$ cat src/rtl/alu_defs_pkg.sv
// Opcode, branch-compare and FSM-state encodings shared by the execute unit
// and the ALU control decoder.
package alu_defs_pkg;

  localparam logic [3:0] ALU_OP_AND  = 4'b0000;
  localparam logic [3:0] ALU_OP_OR   = 4'b0001;
  localparam logic [3:0] ALU_OP_ADD  = 4'b0010;
  localparam logic [3:0] ALU_OP_MUL  = 4'b0011;
  localparam logic [3:0] ALU_OP_SUB  = 4'b0110;
  localparam logic [3:0] ALU_OP_SLT  = 4'b0111;
  localparam logic [3:0] ALU_OP_SLL  = 4'b1000;
  localparam logic [3:0] ALU_OP_SRL  = 4'b1001;
  localparam logic [3:0] ALU_OP_NOR  = 4'b1100;
  localparam logic [3:0] ALU_OP_NAND = 4'b1101;

  localparam logic [2:0] ALU_EX_OP_NONE = 3'b000;
  localparam logic [2:0] ALU_EX_OP_SGT  = 3'b001;
  localparam logic [2:0] ALU_EX_OP_SGE  = 3'b011;
  localparam logic [2:0] ALU_EX_OP_SNE  = 3'b100;
  localparam logic [2:0] ALU_EX_OP_SEQ  = 3'b110;

  localparam logic ST_IDLE_ENC = 1'b0;
  localparam logic ST_MUL_ENC  = 1'b1;

  typedef enum logic {
    ST_IDLE = ST_IDLE_ENC,
    ST_MUL  = ST_MUL_ENC
  } state_e;

endpackage

$ cat src/rtl/alu_exec_unit_iter_mul.sv
// Iterative shift-add multiplier retiring MUL_BPC multiplier bits per clock.
// done_o/prod_o are valid combinationally during the final step so the
// caller can register the product on the same edge that retires it.
module iter_mul #(
  parameter int DATA_W  = 32,
  parameter int MUL_BPC = 1
) (
  input  logic              clk_i,
  input  logic              rst_i,
  input  logic              start_i,
  input  logic              flush_i,
  input  logic [DATA_W-1:0] a_i,
  input  logic [DATA_W-1:0] b_i,
  output logic              busy_o,
  output logic              done_o,
  output logic [DATA_W-1:0] prod_o
);

  localparam int N     = DATA_W / MUL_BPC;
  localparam int CNT_W = (N > 1) ? $clog2(N) : 1;
  localparam logic [CNT_W-1:0] LAST_STEP = CNT_W'(N - 1);

  logic [DATA_W-1:0] r_mcand;
  logic [DATA_W-1:0] r_mplier;
  logic [DATA_W-1:0] r_acc;
  logic [CNT_W-1:0]  r_cnt;
  logic              r_busy;
  logic [DATA_W-1:0] w_part;
  logic              w_last;

  // Partial product of this step: multiplicand times the low MUL_BPC multiplier bits.
  always_comb begin
    w_part = {DATA_W{1'b0}};
    for (int k = 0; k < MUL_BPC; k++) begin
      w_part = w_part + (r_mplier[k] ? (r_mcand << k) : {DATA_W{1'b0}});
    end
  end

  assign w_last = r_busy && (r_cnt == LAST_STEP);
  assign done_o = w_last && !flush_i;
  assign busy_o = r_busy;
  assign prod_o = r_acc + w_part;

  // Operand capture, one shift-add step per clock, flush abort.
  always_ff @(posedge clk_i or posedge rst_i) begin
    if (rst_i) begin
      r_mcand  <= {DATA_W{1'b0}};
      r_mplier <= {DATA_W{1'b0}};
      r_acc    <= {DATA_W{1'b0}};
      r_cnt    <= {CNT_W{1'b0}};
      r_busy   <= 1'b0;
    end else if (flush_i) begin
      r_busy <= 1'b0;
      r_cnt  <= {CNT_W{1'b0}};
    end else if (r_busy) begin
      r_acc    <= r_acc + w_part;
      r_mcand  <= r_mcand << MUL_BPC;
      r_mplier <= r_mplier >> MUL_BPC;
      r_cnt    <= r_cnt + CNT_W'(1);
      if (w_last) begin
        r_busy <= 1'b0;
      end else begin
        r_busy <= 1'b1;
      end
    end else if (start_i) begin
      r_mcand  <= a_i;
      r_mplier <= b_i;
      r_acc    <= {DATA_W{1'b0}};
      r_cnt    <= {CNT_W{1'b0}};
      r_busy   <= 1'b1;
    end else begin
      r_busy <= 1'b0;
    end
  end

endmodule

$ cat src/rtl/alu_exec_unit.sv
// EX-stage execute unit: single-cycle ALU ops, iterative MUL with busy stall,
// and the branch-condition flag, all presented through registered outputs.
module alu_exec_unit
  import alu_defs_pkg::*;
#(
  parameter int DATA_W  = 32,
  parameter int MUL_BPC = 1
) (
  input  logic              clk_i,
  input  logic              rst_i,
  input  logic              start_i,
  input  logic              flush_i,
  input  logic [DATA_W-1:0] src1_i,
  input  logic [DATA_W-1:0] src2_i,
  input  logic [3:0]        ALU_ctrl_i,
  input  logic [2:0]        ALU_ex_ctrl_i,
  output logic [DATA_W-1:0] result_o,
  output logic              zero_o,
  output logic              branch_o,
  output logic              valid_o,
  output logic              busy_o
);

  localparam int SH_W = $clog2(DATA_W);

  state_e            r_state;
  logic [DATA_W-1:0] r_result;
  logic              r_zero;
  logic              r_branch;
  logic              r_valid;
  logic              r_busy;
  logic              r_mul_branch;

  logic [DATA_W-1:0] w_alu_res;
  logic              w_cmp;
  logic [SH_W-1:0]   w_sh;
  logic              w_mul_start;
  logic              w_mul_busy;
  logic              w_mul_done;
  logic [DATA_W-1:0] w_mul_prod;

  assign w_sh = src1_i[SH_W-1:0];

  // Single-cycle datapath; unknown codes (including MUL here) yield zero.
  always_comb begin
    w_alu_res = {DATA_W{1'b0}};
    case (ALU_ctrl_i)
      ALU_OP_AND:  w_alu_res = src1_i & src2_i;
      ALU_OP_OR:   w_alu_res = src1_i | src2_i;
      ALU_OP_ADD:  w_alu_res = src1_i + src2_i;
      ALU_OP_SUB:  w_alu_res = src1_i - src2_i;
      ALU_OP_SLT:  w_alu_res = {{(DATA_W-1){1'b0}}, ($signed(src1_i) < $signed(src2_i))};
      ALU_OP_SLL:  w_alu_res = src2_i << w_sh;
      ALU_OP_SRL:  w_alu_res = src2_i >> w_sh;
      ALU_OP_NOR:  w_alu_res = ~(src1_i | src2_i);
      ALU_OP_NAND: w_alu_res = ~(src1_i & src2_i);
      default:     w_alu_res = {DATA_W{1'b0}};
    endcase
  end

  // Branch compare straight off the operands, independent of the ALU opcode.
  always_comb begin
    w_cmp = 1'b0;
    case (ALU_ex_ctrl_i)
      ALU_EX_OP_SGT: w_cmp = $signed(src1_i) >  $signed(src2_i);
      ALU_EX_OP_SGE: w_cmp = $signed(src1_i) >= $signed(src2_i);
      ALU_EX_OP_SNE: w_cmp = src1_i != src2_i;
      ALU_EX_OP_SEQ: w_cmp = src1_i == src2_i;
      default:       w_cmp = 1'b0;
    endcase
  end

  assign w_mul_start = start_i && !flush_i && (r_state == ST_IDLE) &&
                       (ALU_ctrl_i == ALU_OP_MUL);

  iter_mul #(
    .DATA_W  (DATA_W),
    .MUL_BPC (MUL_BPC)
  ) u_iter_mul (
    .clk_i   (clk_i),
    .rst_i   (rst_i),
    .start_i (w_mul_start),
    .flush_i (flush_i),
    .a_i     (src1_i),
    .b_i     (src2_i),
    .busy_o  (w_mul_busy),
    .done_o  (w_mul_done),
    .prod_o  (w_mul_prod)
  );

  // Control FSM and output registers; a multiplier that goes idle without done is treated as aborted.
  always_ff @(posedge clk_i or posedge rst_i) begin
    if (rst_i) begin
      r_state      <= ST_IDLE;
      r_result     <= {DATA_W{1'b0}};
      r_zero       <= 1'b1;
      r_branch     <= 1'b0;
      r_valid      <= 1'b0;
      r_busy       <= 1'b0;
      r_mul_branch <= 1'b0;
    end else begin
      case (r_state)
        ST_IDLE: begin
          if (flush_i) begin
            r_valid <= 1'b0;
          end else if (start_i && (ALU_ctrl_i == ALU_OP_MUL)) begin
            r_state      <= ST_MUL;
            r_busy       <= 1'b1;
            r_valid      <= 1'b0;
            r_mul_branch <= w_cmp;
          end else if (start_i) begin
            r_result <= w_alu_res;
            r_zero   <= (w_alu_res == {DATA_W{1'b0}});
            r_branch <= w_cmp;
            r_valid  <= 1'b1;
          end else begin
            r_valid <= 1'b0;
          end
        end
        ST_MUL: begin
          if (flush_i || !w_mul_busy) begin
            r_state <= ST_IDLE;
            r_busy  <= 1'b0;
            r_valid <= 1'b0;
          end else if (w_mul_done) begin
            r_state  <= ST_IDLE;
            r_busy   <= 1'b0;
            r_result <= w_mul_prod;
            r_zero   <= (w_mul_prod == {DATA_W{1'b0}});
            r_branch <= r_mul_branch;
            r_valid  <= 1'b1;
          end else begin
            r_valid <= 1'b0;
          end
        end
        default: begin
          r_state <= ST_IDLE;
          r_busy  <= 1'b0;
          r_valid <= 1'b0;
        end
      endcase
    end
  end

  assign result_o = r_result;
  assign zero_o   = r_zero;
  assign branch_o = r_branch;
  assign valid_o  = r_valid;
  assign busy_o   = r_busy;

endmodule

$ cat config.mk
export PLATFORM = ihp-sg13g2
export DESIGN_NAME = alu_exec_unit
export DESIGN_NICKNAME = d
export VERILOG_FILES = /design/src/rtl/alu_defs_pkg.sv /design/src/rtl/alu_exec_unit_iter_mul.sv /design/src/rtl/alu_exec_unit.sv
export SDC_FILE = /design/constraint.sdc
export NUM_CORES = 1
export LEC_CHECK = 0
export BUFFER_PORTS_ARGS = -buffer_cell sg13g2_buf_4
export CAP_MARGIN = 10
export CORE_MARGIN = 20
export CORE_UTILIZATION = 62
export DETAILED_ROUTE_END_ITERATION = 8
export PLACE_DENSITY = 0.91
export SLEW_MARGIN = 15
export SYNTH_ARGS = -nofsm -noshare
export SYNTH_HDL_FRONTEND = slang
export SYNTH_SLANG_ARGS = --single-unit
$ cat constraint.sdc
create_clock -name clk_i -period 8.2 [get_ports clk_i]
set_input_delay 1.64 -clock clk_i [delete_from_list [all_inputs] [get_ports clk_i]]
set_output_delay 1.64 -clock clk_i [all_outputs]
set_load 0.02 [all_outputs]
* Yosys cells after proc, flatten, opt, wreduce, memory -nomap -nowiden
Cells that the tools add are included.
Operators by class: shifts and indexed selects 2, magnitude comparators 3, add/subtract/negate cells 4, bitwise operators 6, reductions and logical operators 18, multiplexer cells 50, equality and inequality tests 23
Operators with widths (count):
- 2-to-1 mux 32 bit | 12
- one-hot mux 32 bit (9 select lines) | 1
- adder 32 bit | 2
- zero test 32 bit | 2
- NOT 32 bit | 2
- one-hot mux 32 bit (2 select lines) | 1
- AND 32 bit | 1
- == test 32 bit | 1
- greater-or-equal comparator 32 bit | 1
- > comparator 32 bit | 1
- less-than comparator 32 bit | 1
- inequality test 32 bit | 1
- OR 32 bit | 1
- left shift 32 x 5 -> 32 bit | 1
- >> shifter 32 x 5 -> 32 bit | 1
- subtractor 32 bit | 1
- 2-to-1 mux 1 bit | 27
- == test 4 bit, second input constant | 4
- 2-to-1 mux 5 bit | 3
- one-hot mux 1 bit (2 select lines) | 5
- == test 4 x 2 -> 1 bit, second input constant | 2
- == test 4 x 3 -> 1 bit, second input constant | 2
- inequality test 2 bit, second input constant | 4
- == test 3 bit, second input constant | 2
- 18 further kinds | 27
Word-level totals: flip-flop bits (word level) 140, bits of input ports 75, word-level logic and storage cells 118

* Logic depth before layout (Yosys ltp)
Gate-level depths: netlist of the first run.
word-level depth 8, depth in mapped cells 23

* Modules after synthesis
A second synthesis of the first run with hierarchy kept.
Second synthesis, totals: cells, all modules 2791, area, all modules 34893.7 um^2
By module, submodules not included:
- alu_exec_unit | times used 1, area each 21134.2 um^2, cells each 1796
- iter_mul | times used 1, area each 13759.5 um^2, cells each 995

* Worst setup path after synthesis of the first run
OpenSTA, ideal clock, no wires.
path type input-to-reg, start in src1_i[0], end reg r_zero (netlist: zero_o), library setup time 0.122 ns, required time 8.078 ns, cell stages on the path 18, slack 4.016 ns, arrival 4.062 ns, cell sequence buf_4 buf_4 buf_1 mux4_1 mux2_1 nand2_1 nand4_1 a21o_1 nor4_1 nor2b_1 and4_1 nand3_1 nor4_1 nand4_1 nor4_1 nand4_1 o21ai_1 nor2_1
On the way: longest elaborated chain between the ends 8
Ends and longest elaborated chain:
- start, declared | RTL line alu_exec_unit.sv:13 | input logic [DATA_W-1:0] src1_i,
- branches (longest 2 deep; another with subtractor 32 bit)
- one-hot mux 32 bit (9 select lines) * | RTL line alu_exec_unit.sv:47 | case (ALU_ctrl_i)
- zero test 32 bit * | RTL line alu_exec_unit.sv:113 | r_zero <= (w_alu_res == {DATA_W{1'b0}});
- 2-to-1 mux 1 bit * | RTL line alu_exec_unit.sv:111 | end else if (start_i) begin
- 2-to-1 mux 1 bit * | RTL line alu_exec_unit.sv:106 | end else if (start_i && (ALU_ctrl_i == ALU_OP_MUL)) begin
- 2-to-1 mux 1 bit * | RTL line alu_exec_unit.sv:104 | if (flush_i) begin
- one-hot mux 1 bit (2 select lines) * | RTL line alu_exec_unit.sv:102 | case (r_state)
- end signal, assigned | RTL line alu_exec_unit.sv:113
- end signal, assigned | RTL line alu_exec_unit.sv:129 | r_zero <= (w_mul_prod == {DATA_W{1'b0}});
- end, declared | RTL line alu_exec_unit.sv:28 | logic r_zero;
Every way passes the cells marked *. The select of a mux whose other input is x is not followed. A chain may end at the register's enable or synchronous reset.

* Worst setup path in the final report of the first run
Ends and elaborated chain as after synthesis.

==> impl_metrics.ini, run 1 <==
[detailed_routing]
vias_per_cell = 7.97
drc = 0
drt-wirelength-per-cell_um = 33.2
drt-pass1-iter-count = 6
metal2Wirelength_mm = 39.7
dr_wl_metal4_mm = 16.8
vias = 23700
drt_iter0_markers = 3113
drt-total-wl_mm = 98.8
wl_metal3_mm = 40.0
ant_nets = 0

[pwr]
vdd_ir_drop_max_v = 0.00498
p_leak_nw = 1360
p_total_mw = 3.41
power.switching_mw = 1.22
switching_share_pct = 35.7
powerDensity_mw_per_mm2 = 93.8
clockPowerShare_pct = 25.0
comb_power_share_pct = 37.9
p_int_mw = 2.19
pwr-share-seq_pct = 37.1

[critical_path]
r2r_cells = 19
r2r-start = u_iter_mul.r_mplier[0]
crit_path_start_kind = primary input
crit_type = in -> reg
endpoint = zero_o
cp-startpoint = src1_i[0]
crit_chain = buf_4 > buf_1 > buf_1 > buf_1 > buf_1 > buf_1 > buf_1 > buf_1 > mux4_1 > mux2_1 > nand2_1 > nand4_1 > a21o_1 > nor4_1 > nor2b_1 > and4_1 > nand3_1 > nor4_1 > nand4_1 > nor4_1 > nand4_1 > o21ai_1 > nor2_1
required_ns = 8.45
worstPathMaxFanout = 8
crit_slowest_cell = mux4_1
worst-r2r-setup-slack_ns = 4.03
path_common_cell = buf_1
r2r-end = zero_o
slowest_delay_ns = 0.36
worst_setup_path_end_kind = flip-flop
crit_arrival_ns = 5.82

[global_route]
grt_pass1_vias = 21200
grt_max_degree = 17
grt_pass1_wl_mm = 150
grt_usage_pct = 16.5
grt_antenna_before_repair = 0
grt-ovfl-total = 0

[place]
port_buffers = 110
hpwlAfterDp_mm = 77.4
place_area_mm2 = 0.0348
dp_slack_ns = 2.44
finalWeightedCongestion = 0.707

[layout]
fin_util_pct = 67.2
drive_gt1_share_pct = 6.02
diodes = 0
nets = 3040
nFillCells = 2581
fin_area_mm2 = 0.0364
multi_input_area_mm2 = 0.0235
seq_area_mm2 = 0.00686
syn_to_final_growth_pct = 6.30

[logic_synthesis]
yosys_warnings = 1
synth.avg_cell_area_um2 = 11.9
synth_fp_nets = 2951
syn-instance-count = 2876
synth_seq_cells = 140
syn-cell-area_mm2 = 0.0342
ys_types = 38
yosysSeqAreaShare_pct = 20.0

[floorplanning]
die_y_um = 275
io_pins = 111
initial_core_util_pct = 63.3
die_x_um = 275
num_rows = 61
taps = 0
die-area_mm2 = 0.0756
coreArea_mm2 = 0.0541

[timing]
fin_ws_ns = 2.62
finalSetupViolCount = 0
fin_setup_tns_ns = 0
maxSlewViolCount = 0
rsz0062_at_grt = false
skew_ns = 0.00760
clock.fmax_mhz = 179
worst_pin_slew_ns = 0.543
drv_fanout = 1
fin_crit_ns = 5.58
hold_viol = 0
relSlewSlack_pct = 78.3
finalCritPeriodShare_pct = 68.0

[status]
status = complete, but fails checks
violations = max-fanout violations

[clock_tree]
cts-hold-fix-buffers = 0
clkTransAtPathRegs_ns = 0.03
cts_made_buffers = 49
clockBufferDepth = 3
postCtsSetupRepairBufs = 0
clk_latency_ns = 0.37
htree_levels = 5
cts_resized = 0
clock_sink_count = 140
cts-root-buf = buf_8
cts_tree = done

[worst_hold_path]
hold_class = reg -> reg
hold_depth = 2

[flow_run]
cap_viol_max_count = 0
-- worst max-delay path, delay by kind of cell --
family | cells | cell delay, ns
muxes | 2 | 0.54
buffers and inverters | 8 | 1.66
AOI/OAI and AO/OA | 2 | 0.26
and+or+nand+nor | 11 | 1.72
-- cell usage after synthesis (all sizes together) --
| cell type | count | share of area (%) |
|---|---|---|
| nor2 | 262 | 5.6 |
| o21ai | 322 | 8.5 |
| a22oi | 82 | 2.6 |
| mux2 | 160 | 8.5 |
| mux4 | 27 | 3.0 |
| nand4 | 43 | 1.4 |
| inv | 93 | 1.5 |
| or2 | 35 | 0.93 |
| nand2 | 313 | 6.6 |
| nor2b | 52 | 1.4 |
| a21o | 39 | 1.5 |
| nor4 | 41 | 1.4 |
| and2 | 113 | 3.0 |
| a221oi | 91 | 3.9 |
| nand2b | 65 | 1.7 |
| buf | 395 | 9.8 |
| a21oi | 246 | 6.6 |
| nand3b | 17 | 0.63 |
| xnor2 | 73 | 3.1 |
| and4 | 19 | 0.81 |
| or4 | 11 | 0.47 |
| nand3 | 100 | 2.7 |
| dfrbpq | 140 | 20 |
| or3 | 16 | 0.59 |
| xor2 | 25 | 1.1 |
| nor3 | 78 | 2.1 |
| and3 | 18 | 0.67 |
-- power by group through the flow --
| stage | registers (mW) | logic (mW) | clock network, mW |
|---|---|---|---|
| after global routing | 1.28 | 1.38 | 0.884 |
| after global placement | 1.25 | 1.15 | 0 |
| after CTS | 1.26 | 1.24 | 0.848 |
| after detailed placement | 1.26 | 1.20 | 0 |
| after floorplan | 1.20 | 0.973 | 0 |
| final | 1.27 | 1.29 | 0.852 |
-- stage by stage --
step / std cells / hold WS (ns)
global route: 2975 / 0.297
global placement: 2914 / 0.271
detailed placement: 2914 / 0.274
finish: 2975 / 0.280
CTS: 2975 / 0.281
floorplan: 2876 / 0.261
-- layout by cell type (no fill, tap or decap), types with 38 or more instances in the layout --
cell type  count
xnor2_1       73
inv_1        101
a21o_1        38
nor2b_1       52
nand2_1      312
nand4_1       43
and2_1       113
mux2_1       160
nand2b_1      64
o21ai_1      322
nand3_1      100
nor3_1        75
dfrbpq_1     140
a221oi_1      91
a22oi_1       82
nor2_1       262
a21oi_1      241
buf_1        323
buf_4        110
-- cell type report --
type	count	area share, %
Inverter	93	1.41
Multi-Input combinational cell	2248	64.6
Timing Repair Buffer	433	10.8
Sequential cell	140	18.8
Clock inverter	12	0.179
Clock buffer	49	4.13
-- flip-flops by register name, summed over array words and instances, names as in the netlist --
register / count
r_mul_branch: 1
r_state: 1
u_iter_mul.r_mcand: 32
u_iter_mul.r_mplier: 32
busy_o: 1
valid_o: 1
branch_o: 1
u_iter_mul.r_acc: 32
result_o: 32
u_iter_mul.busy_o: 1
u_iter_mul.r_cnt: 5
zero_o: 1
-- layer usage --
layer | share of wire (%) | vias to the layer above | GRT usage, %
Metal2 | 40 | 10700 | 39.1
Metal5 | 2.3 | - | 0.643
Metal3 | 40 | 2470 | 24.2
Metal4 | 17 | 245 | 4.00
Metal1 | - | 10300 | -
-- logic make-up after synthesis --
group	after synthesis	share of synthesized area (%)
AND/OR/NAND/NOR	1183	30.0
flip-flops	140	20.0
XOR/XNOR	98	4.16
buffers and inverters	488	11.3
AO/OA/AOI/OAI	780	23.0
multiplexers	187	11.5
-- worst min-delay path by stage --
stage                                        from                      end  slack [ns]
final                                result_o[18]             result_o[18]        0.28
after global routing      u_iter_mul.r_mplier[14]  u_iter_mul.r_mplier[14]        0.30
after CTS                 u_iter_mul.r_mplier[16]  u_iter_mul.r_mplier[16]        0.28
after detailed placement  u_iter_mul.r_mplier[16]  u_iter_mul.r_mplier[16]        0.27
after global placement     u_iter_mul.r_mplier[2]   u_iter_mul.r_mplier[2]        0.27
after floorplan           u_iter_mul.r_mplier[10]  u_iter_mul.r_mplier[10]        0.26
Note: power is estimated with default switching activity, not from simulation.
==> run 2, diff against run 1 <==
--- a/config.mk
+++ b/config.mk
@@ -8,9 +8,9 @@
 export BUFFER_PORTS_ARGS = -buffer_cell sg13g2_buf_4
 export CAP_MARGIN = 10
 export CORE_MARGIN = 20
-export CORE_UTILIZATION = 62
+export CORE_UTILIZATION = 59
 export DETAILED_ROUTE_END_ITERATION = 8
-export PLACE_DENSITY = 0.91
+export PLACE_DENSITY = 0.9
 export SLEW_MARGIN = 15
 export SYNTH_ARGS = -nofsm -noshare
 export SYNTH_HDL_FRONTEND = slang
==> constraint.sdc (replaced) <==
create_clock -name clk_i -period 4.8 [get_ports clk_i]
set_input_delay 0.96 -clock clk_i [delete_from_list [all_inputs] [get_ports clk_i]]
set_output_delay 0.96 -clock clk_i [all_outputs]
set_load 0.02 [all_outputs]
==> impl_metrics.ini, run 2 (same netlist as run 1, synthesis figures left out) <==
[status]
status = complete, but fails checks
violations = max-fanout violations

[timing]
worst_pin_slew_ns = 0.572
finalCritPeriodShare_pct = 89.8
fin_setup_tns_ns = 0
rsz0062_at_grt = false
finalSetupViolCount = 0
hold_viol = 0
maxSlewViolCount = 0
skew_ns = 0.0118
clock.fmax_mhz = 232
relSlewSlack_pct = 77.2
fin_crit_ns = 4.31
drv_fanout = 1

[detailed_routing]
drt-wirelength-per-cell_um = 33.0
vias_per_cell = 7.87
drt_iter0_markers = 2969
vias = 23400
ant_nets = 0
drt-total-wl_mm = 98.2
drt-pass1-iter-count = 6
drc = 0

[critical_path]
r2r-start = u_iter_mul.r_mplier[0]
worst_setup_path_end_kind = flip-flop
r2r-end = zero_o
worst-r2r-setup-slack_ns = 1.04
crit_type = in -> reg
crit_slowest_cell = mux4_1
crit_chain = buf_4 > buf_1 > buf_1 > buf_1 > mux4_1 > mux2_1 > nand3_1 > nand4_1 > a21o_1 > nor4_1 > nor2b_1 > and4_1 > nand3_1 > nor4_1 > nand4_1 > nor4_1 > nand4_1 > o21ai_1 > nor2_1
crit_arrival_ns = 4.56
worstPathMaxFanout = 8
r2r_cells = 17
required_ns = 5.05
slowest_delay_ns = 0.34
crit_path_start_kind = primary input

[worst_hold_path]
holdPathEnd = u_iter_mul.r_mplier[2]
hp-start = u_iter_mul.r_mplier[2]
hold_class = reg -> reg
hold_depth = 2

[clock_tree]
clk_latency_ns = 0.38
cts_resized = 0
cts-hold-fix-buffers = 0
postCtsSetupRepairBufs = 0
cts-root-buf = buf_8
clkTransAtPathRegs_ns = 0.02
htree_levels = 5
cts_tree = done
clock_sink_count = 140
clockBufferDepth = 3
cts_made_buffers = 49

[layout]
stdcell_count = 2980
drive_gt1_share_pct = 6.01
final_common_cell = buf_1
diodes = 0
nets = 3045
syn_to_final_growth_pct = 6.40
final_cell_mix = buf_1 (328), o21ai_1 (322), nand2_1 (312)
nFillCells = 2894

[place]
placedCellCount = 2919
port_buffers = 110
hpwlAfterDp_mm = 79.3
finalWeightedCongestion = 0.640

[global_route]
grt_antenna_before_repair = 0
grt_pass1_vias = 21000
grt_pass1_wl_mm = 149
grt_usage_pct = 15.8
grt_max_degree = 17
grt-ovfl-total = 0

[pwr]
vdd_ir_drop_max_v = 0.00262
p_leak_nw = 1540
powerDensity_mw_per_mm2 = 159

[floorplanning]
num_rows = 63
die-area_mm2 = 0.0789
die_y_um = 281
initial_core_util_pct = 59.8
taps = 0
io_pins = 111
coreArea_mm2 = 0.0573
die_x_um = 281

[flow_run]
cap_viol_max_count = 0
run 2: changes by cell type in the layout (fill, tap and decap cells not counted), sizes merged:
| cell | delta |
|---|---|
| buf | +5 |
run 2: power by group:
group,internal [mW],total [mW],switching (mW)
clock network,0.995,1.44,0.441
registers,1.95,2.16,0.207
logic,0.803,2.18,1.38
total,3.75,5.77,2.03
run 2: worst max path at each step:
stage                    from        to  depth (start not counted)
detailed placement  src1_i[0]    zero_o                         19
finish              src1_i[0]    zero_o                         19
global route        src1_i[0]    zero_o                         17
global placement    src1_i[0]    zero_o                         19
floorplan               rst_i  branch_o                          1
CTS                 src1_i[0]    zero_o                         19
run 2: worst max-delay path: cells and delay by family:
kind,cells,cell delay [ns]
multiplexers,2,0.49
AO/OA/AOI/OAI,2,0.28
buffers and inverters,4,0.93
AND/OR/NAND/NOR,11,1.89
run 2: layout make-up:
type	count	area, µm²	area share (%)
sequential	140	6860	18.8
inverter	93	513	1.41
timing repair buffer	438	3980	10.9
multi-input combinational	2248	23500	64.5
clock buffer	49	1500	4.13
clock inverter	12	65.3	0.179
run 2: metal layers:
layer   GRT usage, %  wire length, µm  up-vias
Metal5        0.0989             1280        -
Metal4          3.59            16100      196
Metal3          23.8            41500     2362
Metal2          37.4            39300    10600
Metal1             -                -    10300
run 2: stage by stage:
stage	power [mW]	utilization, %	setup slack (ns)	area, µm²	hold slack (ns)
finish	5.77	63.6	0.491	36400	0.285
global route	6.01	63.6	0.413	36400	0.297
CTS	5.68	63.6	0.679	36400	0.283
detailed placement	4.22	60.9	0.336	34900	0.276
global placement	4.11	60.9	0.424	34900	0.270
floorplan	3.71	-	1.24	34200	0.261
==> run 3, diff against run 2 <==
--- a/config.mk
+++ b/config.mk
@@ -8,10 +8,11 @@
 export BUFFER_PORTS_ARGS = -buffer_cell sg13g2_buf_4
 export CAP_MARGIN = 10
 export CORE_MARGIN = 20
-export CORE_UTILIZATION = 59
+export CORE_UTILIZATION = 45
 export DETAILED_ROUTE_END_ITERATION = 8
-export PLACE_DENSITY = 0.9
+export PLACE_DENSITY = 0.74
 export SLEW_MARGIN = 15
 export SYNTH_ARGS = -nofsm -noshare
 export SYNTH_HDL_FRONTEND = slang
+export SYNTH_HIERARCHICAL = 1
 export SYNTH_SLANG_ARGS = --single-unit
==> impl_metrics.ini, run 3 <==
[clock_tree]
clock_sink_count = 140
postCtsSetupRepairBufs = 0
cts-hold-fix-buffers = 0
clkTransAtPathRegs_ns = 0.02
cts_resized = 0
cts_tree = done
htree_levels = 5
clk_latency_ns = 0.29
cts-root-buf = buf_16
cts_made_buffers = 49
clockBufferDepth = 3

[global_route]
grt_usage_pct = 12.9
grt_pass1_vias = 20500
grt_max_degree = 17
grt-ovfl-total = 0
grt_antenna_before_repair = 0
grt_pass1_wl_mm = 153

[detailed_routing]
drt-total-wl_mm = 105
drt_iter0_markers = 2434
drt-wirelength-per-cell_um = 35.8
drc = 0
vias_per_cell = 7.68
vias = 22400
ant_nets = 0
drt-pass1-iter-count = 5
dr_wl_metal4_mm = 12.3
wl_metal3_mm = 48.2
metal2Wirelength_mm = 43.0

[layout]
nets = 2985
multi_input_area_mm2 = 0.0239
seq_area_mm2 = 0.00686
diodes = 0
nFillCells = 4481
final_common_cell = buf_1
drive_gt1_share_pct = 6.92
syn_to_final_growth_pct = 7.75
final_cell_mix = buf_1 (321), o21ai_1 (304), nand2_1 (303)

[pwr]
pwr-share-seq_pct = 34.5
vdd_ir_drop_max_v = 0.00793
clockPowerShare_pct = 33.9
powerDensity_mw_per_mm2 = 160
comb_power_share_pct = 31.6
p_leak_nw = 2600
power.switching_mw = 1.91
switching_share_pct = 31.6
p_total_mw = 6.03
p_int_mw = 4.12

[floorplanning]
initial_core_util_pct = 46.1
io_pins = 111
die_x_um = 318
taps = 0
die_y_um = 318
num_rows = 72
coreArea_mm2 = 0.0756
die-area_mm2 = 0.101

[logic_synthesis]
ys_types = 42
yosysTopAreaCell = dfrbpq_1
synth_fp_nets = 2866
synthTopCellsByCount = o21ai_1 (304), nand2_1 (303), buf_1 (234)
synth_most_common_cell = o21ai_1
netlist.area_leader.share_pct = 19.7
yosysSeqAreaShare_pct = 19.7
syn-instance-count = 2791
synthTopCellsByArea = dfrbpq_1 (20%), o21ai_1 (7.9%), mux2_1 (7.5%), nand2_1 (6.3%), mux4_1 (6.2%)
yosys_warnings = 4
synth.avg_cell_area_um2 = 12.5
synth_seq_cells = 140
synthFlopType = dfrbpq_1
syn-cell-area_mm2 = 0.0349

[timing]
maxSlewViolCount = 0
rsz0062_at_grt = false
drv_fanout = 1
clock.fmax_mhz = 243
relSlewSlack_pct = 62.8
fin_ws_ns = 0.692
skew_ns = 0.00606
finalCritPeriodShare_pct = 85.6
finalSetupViolCount = 0
worst_pin_slew_ns = 0.933
fin_crit_ns = 4.11
fin_setup_tns_ns = 0
whs_ns = 0.281
hold_viol = 0

[place]
port_buffers = 110
dp_slack_ns = 0.746
hpwlAfterDp_mm = 86.7
finalWeightedCongestion = 0.675

[critical_path]
r2r_cells = 19
worst_setup_path_end_kind = flip-flop
crit_path_start_kind = flip-flop
crit_type = reg -> reg
worst-r2r-setup-slack_ns = 0.69
worstPathMaxFanout = 8
required_ns = 4.95
r2r-start = u_iter_mul/r_mplier[0]
r2r-end = zero_o
crit_arrival_ns = 4.26

[worst_hold_path]
hold_class = reg -> reg
hp-start = u_iter_mul/r_mplier[2]
holdPathEnd = u_iter_mul/r_mplier[2]
hold_depth = 2

[status]
status = complete, but fails checks
violations = max-fanout violations

[flow_run]
cap_viol_max_count = 0
-- run 3: area by class of cell --
| cell class | instances | share of cell area (%) |
|---|---|---|
| multi-input combinational | 2187 | 63.6 |
| clock inverter | 12 | 0.174 |
| clock buffer | 49 | 5.91 |
| sequential | 140 | 18.2 |
| inverter | 92 | 1.38 |
| timing repair buffer | 440 | 10.7 |
-- run 3: cell families (layout without fill, tap and decap cells) --
family / Yosys count / count (layout) / share of synthesized area, %
buffers and inverters: 464 / 593 / 11.8
AO/OA/AOI/OAI: 747 / 747 / 21.7
AND/OR/NAND/NOR: 1120 / 1120 / 28.2
XOR/XNOR: 117 / 117 / 4.87
multiplexers: 203 / 203 / 13.8
flip-flops: 140 / 140 / 19.7
-- run 3: worst max-delay path, cell delays in order (launching register included) --
cell and delay (ns):
dfrbpq_1 0.31, buf_1 0.18, inv_8 0.05, buf_1 0.17, nor4_1 0.24, a221oi_1 0.17
nor4_2 0.23, a22oi_1 0.19, o21ai_1 0.30, and4_1 0.33, nand3_1 0.12, nand4_1 0.17
a22oi_1 0.14, a221oi_1 0.22, mux2_2 0.24, xnor2_1 0.13, nor4_1 0.28, nand4_1 0.16
nor4_1 0.25, a221oi_1 0.08
-- run 3: how the worst max path moves through the flow --
stage	depth (start not counted)	from	slack (ns)	endpoint
after floorplan	14	src1_i[0]	1.47	zero_o
after global placement	15	src1_i[0]	0.83	zero_o
after detailed placement	17	src1_i[1]	0.75	zero_o
after CTS	20	u_iter_mul/r_mplier[0]	0.79	zero_o
after global routing	20	u_iter_mul/r_mplier[0]	0.44	zero_o
final	19	u_iter_mul/r_mplier[0]	0.69	zero_o
-- run 3: per-stage QoR --
step | area [µm²] | instances | utilization, %
global placement | 35300 | 2859 | 46.7
detailed placement | 35300 | 2859 | 46.7
global route | 37600 | 2920 | 49.7
finish | 37600 | 2920 | 49.7
CTS | 37600 | 2920 | 49.7
floorplan | 34900 | 2791 | -
-- run 3: layer usage --
metal / global-route usage (%) / share of wire, % / vias to the layer above
Metal5: 0.164 / 1.1 / -
Metal2: 29.1 / 41 / 10400
Metal4: 1.82 / 12 / 132
Metal3: 21.5 / 46 / 1704
Metal1: - / - / 10200
-- run 3: power by group through the flow --
| stage | clock, mW | sequential, mW | combinational (mW) |
|---|---|---|---|
| after global routing | 2.11 | 2.10 | 2.05 |
| after global placement | 0 | 2.07 | 1.78 |
| after floorplan | 0 | 2.01 | 1.46 |
| final | 2.04 | 2.08 | 1.91 |
| after CTS | 2.04 | 2.08 | 1.85 |
| after detailed placement | 0 | 2.08 | 1.84 |
